$ cat src/rtl/mul_arbiter.sv
// Round-robin arbiter granting 4 requesters access to one shared sequential
// 16x16 signed multiplier, with a BUSY timeout that aborts a stalled multiply.
module mul_arbiter #(
  parameter int unsigned NREQ    = 4,
  parameter int unsigned TIMEOUT = 40
) (
  input  logic                 sys_clk,
  input  logic                 sys_rst,
  input  logic [NREQ-1:0]      req,
  input  logic [16*NREQ-1:0]   op_a,
  input  logic [16*NREQ-1:0]   op_b,
  output logic [NREQ-1:0]      ack,
  output logic                 rsp_valid,
  output logic [1:0]           rsp_id,
  output logic [31:0]          rsp_data,
  output logic                 rsp_err,
  output logic                 busy,
  output logic                 mul_start,
  output logic [15:0]          mul_in1,
  output logic [15:0]          mul_in2,
  input  logic [31:0]          mul_result,
  input  logic                 mul_finished
);

  localparam int unsigned IW = 2;
  localparam int unsigned DW = 16;
  localparam int unsigned RW = 32;
  localparam int unsigned CW = $clog2(TIMEOUT + 1);

  typedef enum logic [1:0] {S_IDLE, S_START, S_BUSY} state_t;

  state_t          state, state_n;
  logic [IW-1:0]   ptr, ptr_n;
  logic [CW-1:0]   cnt, cnt_n;
  logic [NREQ-1:0] ack_n;
  logic            rsp_valid_n, rsp_err_n, busy_n, mul_start_n;
  logic [IW-1:0]   rsp_id_n;
  logic [RW-1:0]   rsp_data_n;
  logic [DW-1:0]   mul_in1_n, mul_in2_n;

  logic            found;
  logic [IW-1:0]   winner;
  logic [IW-1:0]   idx;

  // First set request bit at or above ptr, wrapping modulo 4
  always_comb begin
    found  = 1'b0;
    winner = ptr;
    idx    = ptr;
    for (int unsigned k = 0; k < NREQ; k++) begin
      idx = ptr + IW'(k);
      if (!found && req[idx]) begin
        found  = 1'b1;
        winner = idx;
      end
    end
  end

  // State register plus all registered outputs
  always_ff @(posedge sys_clk or posedge sys_rst) begin
    if (sys_rst) begin
      state     <= S_IDLE;
      ptr       <= '0;
      cnt       <= '0;
      ack       <= '0;
      rsp_valid <= 1'b0;
      rsp_id    <= '0;
      rsp_data  <= '0;
      rsp_err   <= 1'b0;
      busy      <= 1'b0;
      mul_start <= 1'b0;
      mul_in1   <= '0;
      mul_in2   <= '0;
    end else begin
      state     <= state_n;
      ptr       <= ptr_n;
      cnt       <= cnt_n;
      ack       <= ack_n;
      rsp_valid <= rsp_valid_n;
      rsp_id    <= rsp_id_n;
      rsp_data  <= rsp_data_n;
      rsp_err   <= rsp_err_n;
      busy      <= busy_n;
      mul_start <= mul_start_n;
      mul_in1   <= mul_in1_n;
      mul_in2   <= mul_in2_n;
    end
  end

  // Next state and next register values; pulses default low, payload holds
  always_comb begin
    state_n     = state;
    ptr_n       = ptr;
    cnt_n       = cnt;
    ack_n       = '0;
    rsp_valid_n = 1'b0;
    mul_start_n = 1'b0;
    rsp_id_n    = rsp_id;
    rsp_data_n  = rsp_data;
    rsp_err_n   = rsp_err;
    mul_in1_n   = mul_in1;
    mul_in2_n   = mul_in2;

    case (state)
      S_IDLE: begin
        if (found) begin
          ack_n[winner] = 1'b1;
          mul_in1_n     = op_a[{winner, 4'b0000} +: DW];
          mul_in2_n     = op_b[{winner, 4'b0000} +: DW];
          rsp_id_n      = winner;
          ptr_n         = winner + IW'(1);
          mul_start_n   = 1'b1;
          state_n       = S_START;
        end
      end
      S_START: begin
        cnt_n   = '0;
        state_n = S_BUSY;
      end
      S_BUSY: begin
        // A completion on the timeout edge still counts as a good result
        if (mul_finished) begin
          rsp_valid_n = 1'b1;
          rsp_err_n   = 1'b0;
          rsp_data_n  = mul_result;
          state_n     = S_IDLE;
        end else if (cnt == CW'(TIMEOUT - 1)) begin
          rsp_valid_n = 1'b1;
          rsp_err_n   = 1'b1;
          rsp_data_n  = '0;
          state_n     = S_IDLE;
        end else begin
          cnt_n = cnt + CW'(1);
        end
      end
      default: state_n = S_IDLE;
    endcase

    busy_n = (state_n != S_IDLE);
  end

endmodule

$ cat config.mk
export PLATFORM = ihp-sg13g2
export DESIGN_NAME = mul_arbiter
export DESIGN_NICKNAME = d
export VERILOG_FILES = /design/src/rtl/mul_arbiter.sv
export SDC_FILE = /design/constraint.sdc
export NUM_CORES = 1
export LEC_CHECK = 0
export BUFFER_PORTS_ARGS = -buffer_cell sg13g2_buf_2
export CORE_AREA = 20 20 179 135
export CTS_BUF_LIST = sg13g2_buf_16
export CTS_CLUSTER_DIAMETER = 80
export CTS_CLUSTER_SIZE = 5
export DETAILED_ROUTE_END_ITERATION = 10
export DIE_AREA = 0 0 199 155
export PLACE_DENSITY = 0.86
export SLEW_MARGIN = 25
export SYNTH_ARGS = -nofsm -noshare
export SYNTH_HDL_FRONTEND = slang
export SYNTH_SLANG_ARGS = --single-unit
$ cat constraint.sdc
create_clock -name sys_clk -period 2.23 [get_ports sys_clk]
set_input_delay 0.1115 -clock sys_clk [delete_from_list [all_inputs] [get_ports sys_clk]]
set_output_delay 0.1115 -clock sys_clk [all_outputs]
set_load 0.005 [all_outputs]
==> run metrics, run 1 <==
Inserted Diodes=0; Via density=around 6.1; GRT Total Usage=approximately a tenth; Setup TNS=0 ns; core area=around 0.017 mm2; drt first-iter violations=between 300 and 400; num rows=29; reg2reg start=ptr[0]; clock latency on the worst-skew pair=0.21 ns; Mapped Cells=roughly 480; Worst EP required=2.30 ns; Synth Area per Inst=17.60 um2; placed cells=750; routed via count=roughly 4700; starting density of the core=48.97%; Worst Skew=roughly 0.0055 ns; multiplexer share of the synthesized area=7.044%; Design Power=between 0.007 and 0.008 W; gpl congestion=0.6548; routed wire length=approximately 24000 um; # IOs=241; RSZ-0062 raised after global routing=false; Pwr Density=roughly 640 mW/mm2; post-synthesis cell type count=31; FF-to-FF End=mul_in2[7]; Clock Tree Buf Depth=2; Resized Gates After CTS=0; Worst Setup End Kind=flip-flop; ys flop type=dfrbpq_1; status=finished with violations; crit-path max FO=8; failing checks=max-fanout violations; TritonCTS clock tree=built; Net Count, Synth=650; mapped cell area=about 0.0085 mm2; Pre-Repair DR Iteration Count=4; final worst-path cycle share=77.56%; Remaining DRCs=0; Pins Over Slew Limit=0; largest net degree at the start of global routing=17; Final HPWL DP=20380 um; Die Ht=between 150 and 200 um; Worst Hold Class=input pin to flip-flop; Post-CTS Hold Fix Bufs=0; global route overflow=0; Crit path arrival time=1.80 ns; WHS Endpoint=rsp_data[30]; min Tclk post-route=around 1.7 ns; share of cells above drive strength 1=between 30 and 40%; Root Buffer=buf_16; number of buffers created by CTS=17; DR WL/cell=30.92 um; type of origin of the critical path=flip-flop; Crit Path Class=flip-flop to flip-flop; synth cell count leaders=dfrbpq_1, inv_1, nand3_1; Post-CTS Setup Inserts=0; setup slack after layout=about 0.5 ns; synth warn=1; vias in the first global route=4866; largest family of logic cells by synthesized area=compound AO/OA/AOI/OAI gates; n_taps=0; largest cells by area after synthesis=dfrbpq_1, a22oi_1, nand3_1; fillers=about 860; NumNets Final=between 900 and 1000; Least-Margin Pin Slew=just over 0.5 ns; Port Buffers=between 200 and 250; Slew headroom=between 70% and 80%; post-route ant nets=0; final setup vio count=0; Clock Pin Slew Worst Setup and Hold Paths=about 0.02 ns; simple-gate share of the synthesized area=12.72%; maximum vdd ir drop=7.647 mV; Final Hold Fails=0; FF+latch count, synth=83; r2r worst-path depth=8; post-synthesis compound-gate area fraction=between 10% and 20%; cell taking the most area after synthesis=dfrbpq_1; Hold Crit Depth=3; R2R setup slack=between 0.5 and 0.6 ns; Final Non-Filler Cells=between 700 and 800; Syn-to-layout area delta=31.71%; sequential area share after synthesis=47.84%; Max-Cap Viols=0; clk sinks=a little over 80; top cell type's share of synthesized area=47.84%; first-pass GRT wire length=35670 um; count leader, synth=dfrbpq_1; max-fanout violation count=1; Leakage=~470 nW; hold wc startpoint=mul_result[30]; DP Worst Slack=just under 0.5 ns; initial antenna violation count=0; FMAX=approximately 580 MHz; H-tree depth=4; die area=0.03085 mm2; XOR/XNOR share of the synthesized area=less than 1%; Chip Width=199 um
## stage by stage
stage	hold WS (ns)	cell area, um2	util, %
detailed placement	0.2866	10360	59.64
global placement	0.2788	10360	59.64
floorplan	0.2223	8502	-
CTS	0.05071	11200	64.49
global route	0.05955	11200	64.49
finish	0.08192	11200	64.49
## routing by layer
layer / up-vias / wire length, um / global-route usage [%]
Metal2: 2184 / 12500 / 25.83
Metal3: 159 / 10720 / 16.50
Metal5: - / 0 / 0
Metal1: 2385 / - / -
Metal4: 0 / 891 / 0
## report_power, final
part / switching [W] / internal [W] / total [W]
sequential: 0.000253 / 0.00296 / 0.00321
clock: 0.000485 / 0.00112 / 0.00160
combinational: 0.00123 / 0.00109 / 0.00232
## flip-flops by register name, summed over array words and instances (netlist names)
| signal | flops |
|---|---|
| ptr | 2 |
| rsp_valid | 1 |
| ack | 4 |
| rsp_data | 32 |
| rsp_id | 2 |
| cnt | 6 |
| rsp_err | 1 |
| state | 2 |
| busy | 1 |
| mul_in2 | 16 |
| mul_in1 | 16 |
## worst max path at each step
stage               slack, ns    start         end  cells after the start
floorplan                0.47  sys_rst      ack[0]                      1
global placement         0.60   req[3]  mul_in2[6]                      9
detailed placement       0.49   req[3]  mul_in2[8]                      9
CTS                      0.50   ptr[0]  mul_in2[7]                      8
global route             0.37   ptr[0]  mul_in2[7]                      8
finish                   0.50   ptr[0]  mul_in2[7]                      8
## cell type report
cell class / count / area (um2) / area share, %
clock buffer: 17 / 771.1 / 6.886
clock inverter: 13 / 70.76 / 0.6319
inverter: 76 / 413.7 / 3.694
multi-input combinational: 274 / 3123 / 27.88
sequential: 83 / 4066 / 36.31
timing repair buffer: 317 / 2754 / 24.59
## cells in the final DEF (no fill, tap or decap), types with 11 or more instances in the layout
master,instances
dfrbpq_1,83
nand3_1,67
a22oi_1,64
buf_2,242
mux2_1,33
inv_1,89
o21ai_1,11
a221oi_1,35
buf_16,17
buf_1,73
## critical path: stages (launching register included)
cell	delay, ns
dfrbpq_1	0.18
buf_1	0.15
nand2b_1	0.12
nand2b_1	0.07
a221oi_1	0.32
buf_1	0.21
buf_1	0.24
mux2_1	0.22
a22oi_1	0.09
## kinds of logic after synthesis
| group | count (synthesis) |
|---|---|
| flip-flops | 83 |
| AO/OA/AOI/OAI | 122 |
| multiplexers | 33 |
| buffers and inverters | 126 |
| AND/OR/NAND/NOR | 118 |
| XOR/XNOR | 1 |
Power figures use the tool's default switching activity.
==> run 2: changes to the inputs <==
==> constraint.sdc (replaced) <==
create_clock -name sys_clk -period 1.7 [get_ports sys_clk]
set_input_delay 0.085 -clock sys_clk [delete_from_list [all_inputs] [get_ports sys_clk]]
set_output_delay 0.085 -clock sys_clk [all_outputs]
set_load 0.005 [all_outputs]
==> run metrics, run 2 (synthesized netlist as in run 1, its figures left out) <==
R2R setup slack=between 0.15 and 0.2 ns; Max-Cap Viols=0; first-pass GRT wire length=around 36000 um; Crit path arrival time=1.60 ns; sw frac=a little over a quarter; Worst Hold Class=input pin to flip-flop; post-route cell area=between 0.01 and 0.015 mm2; crit path max-delay cell type=dfrbpq_1; Pwr Density=832.0 mW/mm2; slowest stage delay, CP=approximately 0.23 ns; Seq pwr share=~45%; clock latency on the worst-skew pair=around 0.21 ns; Chip Width=between 150 and 200 um; # IOs=241; global route overflow=0; Port Buffers=240; Crit Path Class=flip-flop to flip-flop; Final Hold Fails=0; fin util=between 60% and 70%; type of origin of the critical path=flip-flop; Pins Over Slew Limit=0; number of buffers created by CTS=17; Setup TNS=0 ns; NumNets Final=roughly 940; multi-input logic area=0.003123 mm2; core area=~0.017 mm2; Worst Setup End Kind=flip-flop; post-route ant nets=0; final setup vio count=0; clock share of power=~23%; Leakage=around 470 nW; most frequent CP cell=buf_1; Clock Tree Buf Depth=2; fillers=849; Inserted Diodes=0; share of cells above drive strength 1=34.86%; Design Power=0.009392 W; n_taps=0; Remaining DRCs=0; initial antenna violation count=0; commonest non-fill, non-tap cell in the layout=buf_2; drt first-iter violations=roughly 270; Least-Margin Pin Slew=around 0.29 ns; failing checks=max-fanout violations; power share of the combinational group=about a third; max reg flops=32; Post-CTS Hold Fix Bufs=0; Switch Pwr=~0.0026 W; FF+latch area=around 0.0041 mm2; kind of cell adding the most delay to the critical path=buffers and inverters; GRT Total Usage=slightly above 10%; Syn-to-layout area delta=32.78%; Placed Area=around 0.010 mm2; crit-path max FO=8; Worst EP required=around 1.8 ns; register name with the most flops=rsp_data; num rows=29; status=finished with violations; Worst Skew=slightly above 0.008 ns; largest registers=rsp_data: 32 flops, mul_in1: 16 flops, mul_in2: 16 flops; routed via count=just under 5000; Clock Pin Slew Worst Setup and Hold Paths=about 0.030 ns; Resized Gates After CTS=0; vias in the first global route=just under 5000; Pre-Repair DR Iteration Count=5; Root Buffer=buf_16; max-fanout violation count=1; Die Ht=155 um; TritonCTS clock tree=built; routed wire length=24200 um; Post-CTS Setup Inserts=0; die area=about 0.03 mm2; gpl congestion=0.6465; min Tclk post-route=roughly 1.5 ns; starting density of the core=48.97%; final hold slack=0.04726 ns; Final HPWL DP=~20000 um; largest net degree at the start of global routing=17; CP cell instances=buf_1, nand3b_1, nand4_1, buf_8, buf_1, buf_1, nand3_1, mux2_1, a22oi_1; maximum vdd ir drop=13.81 mV; commonest cells after routing, fill and taps aside=buf_2, inv_1, dfrbpq_1; clk sinks=83; Via density=between 6 and 7; Slew headroom=about nine tenths; DR WL/cell=roughly 30 um; FMAX=655.7 MHz; CP Buf/Inv Count=4; cell-internal power=0.006810 W; H-tree depth=4; RSZ-0062 raised after global routing=false; final worst-path cycle share=about nine tenths
[run 2: cell count changes in the layout (fill, tap and decap cells not counted), sizes merged]
cell | before | now
buf | 334 | 340
[run 2: power groups by stage]
stage	sequential, W	clock [W]	combinational, W
3_3_place_gp	0.00419	0	0.00295
3_5_place_dp	0.00422	0	0.00306
6_report	0.00420	0.00212	0.00307
4_1_cts	0.00420	0.00215	0.00307
5_1_grt	0.00426	0.00222	0.00339
2_1_floorplan	0.00415	0	0.00207
[run 2: metrics by stage]
stage	instances	worst slack, ns
after floorplan	483	0.5331
after global placement	756	0.2655
after detailed placement	756	0.1766
after CTS	786	0.2056
after global routing	786	0.04395
final	786	0.1749
[run 2: path summary, 6_finish.rpt]
check / startpoint / endpoint / cells after the start
min in group asynchronous: sys_rst / mul_in2[3] / 2
min: mul_result[15] / rsp_data[15] / 3
max reg2reg: ptr[1] / mul_in2[8] / 9
max in group asynchronous: sys_rst / rsp_data[27] / 4
max: ptr[1] / mul_in2[8] / 9
min reg2reg: mul_in2[5] / mul_in2[5] / 2
[run 2: layout make-up]
cell class | instances | share of cell area [%]
clock inverters | 13 | 0.6268
flip-flops and latches | 83 | 36.02
repair buffers | 323 | 25.18
multi-input cells | 274 | 27.66
clock buffers | 17 | 6.831
inverters | 76 | 3.680
[run 2: routing by layer]
metal   part of all wire [%]  GRT usage (%)  wire, um
Metal4                   3.8         0.1020       926
Metal2                    51          25.72     12450
Metal3                    44          16.75     10740
Metal5                  0.31              0        75
[run 2: worst register-to-register path, delay by kind of cell, from the launching register on]
family                 cells  stage delay [ns]
AOI/OAI and AO/OA          1             0.09
buffers and inverters      4             0.60
muxes                      1             0.14
and+or+nand+nor            3             0.32
DFF                        1             0.23
==> run 3: changes to the inputs <==
--- a/config.mk
+++ b/config.mk
@@ -12,7 +12,7 @@
 export CTS_CLUSTER_SIZE = 5
 export DETAILED_ROUTE_END_ITERATION = 10
 export DIE_AREA = 0 0 199 155
-export PLACE_DENSITY = 0.86
+export PLACE_DENSITY_LB_ADDON = 0.15
 export SLEW_MARGIN = 25
 export SYNTH_ARGS = -nofsm -noshare
 export SYNTH_HDL_FRONTEND = slang
==> run metrics, run 3 (synthesized netlist as in run 1, its figures left out) <==
cell-internal power=a little under 0.007 W; clk sinks=between 80 and 90; # IOs=approximately 240; GRT Total Usage=between 10 and 15%; Post-CTS Hold Fix Bufs=0; Final Non-Filler Cells=790; Final Hold Fails=0; kind of cell adding the most delay to the critical path=buffers and inverters; commonest cells after routing, fill and taps aside=buf_2, inv_1, dfrbpq_1; largest net degree at the start of global routing=17; Worst Skew=0.008329 ns; type of origin of the critical path=flip-flop; Pins Over Slew Limit=0; DR WL Metal3=~11000 um; DR WL/cell=29.69 um; Chip Width=roughly 200 um; Metal4 Wirelength=673 um; Port Buffers=240; Worst Setup End Kind=flip-flop; Crit Path Class=flip-flop to flip-flop; slowest stage delay, CP=around 0.21 ns; die area=~0.031 mm2; share of cells above drive strength 1=34.30%; Resized Gates After CTS=0; FMAX=around 660 MHz; Seq pwr share=around 45%; max reg flops=32; num rows=29; sw frac=26.83%; Least-Margin Pin Slew=roughly 0.25 ns; H-tree depth=4; Post-CTS Setup Inserts=0; number of buffers created by CTS=17; Max-Cap Viols=0; status=finished with violations; Leakage=roughly 460 nW; drt first-iter violations=~300; Inserted Diodes=0; final worst-path cycle share=between 80 and 90%; crit-path max FO=8; global route overflow=0; maximum vdd ir drop=around 13 mV; starting density of the core=approximately 49%; gpl congestion=0.6143; Switch Pwr=0.002512 W; Root Buffer=buf_16; CP Buf/Inv Count=4; Syn-to-layout area delta=33.35%; Worst Hold Class=input pin to flip-flop; routed wire length=around 23000 um; Clock Pin Slew Worst Setup and Hold Paths=about 0.020 ns; initial antenna violation count=0; largest registers=rsp_data: 32 flops, mul_in1: 16 flops, mul_in2: 16 flops; TritonCTS clock tree=built; post-route ant nets=0; commonest non-fill, non-tap cell in the layout=buf_2; placed cells=760; clock share of power=22.5%; Via density=around 5.9; NumNets Final=946; n_taps=0; min Tclk post-route=about 1.5 ns; failing checks=max-fanout violations; Slew headroom=89.97%; Die Ht=155 um; Remaining DRCs=0; crit path max-delay cell type=dfrbpq_1; vias in the first global route=4982; core area=between 0.015 and 0.02 mm2; Metal2 wire length=between 10000 and 15000 um; CP cell instances=buf_1, nor2b_1, o21ai_1, buf_8, buf_1, buf_1, nand3_1, mux2_1, a22oi_1; final setup vio count=0; Crit path arrival time=1.61 ns; power share of the combinational group=32.7%; most frequent CP cell=buf_1; Worst EP required=between 1.5 and 2 ns; clock latency on the worst-skew pair=around 0.22 ns; RSZ-0062 raised after global routing=false; register name with the most flops=rsp_data; Setup TNS=0 ns; Final HPWL DP=a little under 20000 um; Clock Tree Buf Depth=2; first-pass GRT wire length=34730 um; Pwr Density=about 830 mW/mm2; max-fanout violation count=1; Pre-Repair DR Iteration Count=4; routed via count=approximately 4700
-- run 3: changes by cell type in the layout (fill, tap and decap cells not counted) --
cell	previous run	this run
buf_8	3	4
buf_1	72	79
buf_4	0	2
buf_2	248	242
-- run 3: power by group through the flow --
stage	Combinational, W	Clock [W]	Sequential, W
6_report	0.00307	0.00210	0.00419
3_5_place_dp	0.00308	0	0.00421
2_1_floorplan	0.00207	0	0.00415
3_3_place_gp	0.00301	0	0.00419
4_1_cts	0.00308	0.00214	0.00420
5_1_grt	0.00341	0.00221	0.00426
-- run 3: worst paths after layout --
path | depth (start not counted) | slack, ns | start | to
min in group asynchronous | 2 | 0.10 | sys_rst | rsp_data[17]
hold / removal | 3 | 0.05 | mul_result[16] | rsp_data[16]
max in group asynchronous | 5 | 0.93 | sys_rst | rsp_data[4]
setup / recovery | 9 | 0.17 | ptr[0] | mul_in1[4]
hold reg to reg | 2 | 0.28 | rsp_id[1] | rsp_id[1]
setup reg to reg | 9 | 0.17 | ptr[0] | mul_in1[4]
-- run 3: worst register-to-register path, delay by kind of cell (launching register included) --
| family | cells | stage delay [ns] |
|---|---|---|
| compound gates | 2 | 0.21 |
| mux | 1 | 0.15 |
| simple gates | 2 | 0.20 |
| flops | 1 | 0.21 |
| buf+inv | 4 | 0.63 |
-- run 3: through the flow --
| stage | setup slack (ns) | hold WS (ns) | utilization, % | total power [W] | instance area (um2) |
|---|---|---|---|---|---|
| after floorplan | 0.5331 | 0.1958 | - | 0.006216 | 8504 |
| after global placement | 0.2403 | 0.2617 | 60.45 | 0.007200 | 10500 |
| after detailed placement | 0.1901 | 0.2660 | 60.45 | 0.007289 | 10500 |
| after CTS | 0.1712 | 0.02356 | 65.30 | 0.009422 | 11340 |
| after global routing | 0.04179 | 0.03026 | 65.30 | 0.009876 | 11340 |
| final | 0.1738 | 0.05003 | 65.30 | 0.009363 | 11340 |
-- run 3: routing by layer --
| metal | global-route usage, % | share of wire [%] | up-vias |
|---|---|---|---|
| Metal1 | - | - | 2401 |
| Metal2 | 24.92 | 52 | 2163 |
| Metal3 | 16.25 | 45 | 97 |
| Metal4 | 0 | 2.9 | 2 |
| Metal5 | 0 | 0.17 | - |
-- run 3: layout make-up --
class                      count  area [um2]
clock buffer                  17       771.1
clock inverter                13       70.76
fill                         884        6026
inverter                      76       415.5
multi-input combinational    274        3123
sequential                    83        4066
timing repair buffer         327        2892
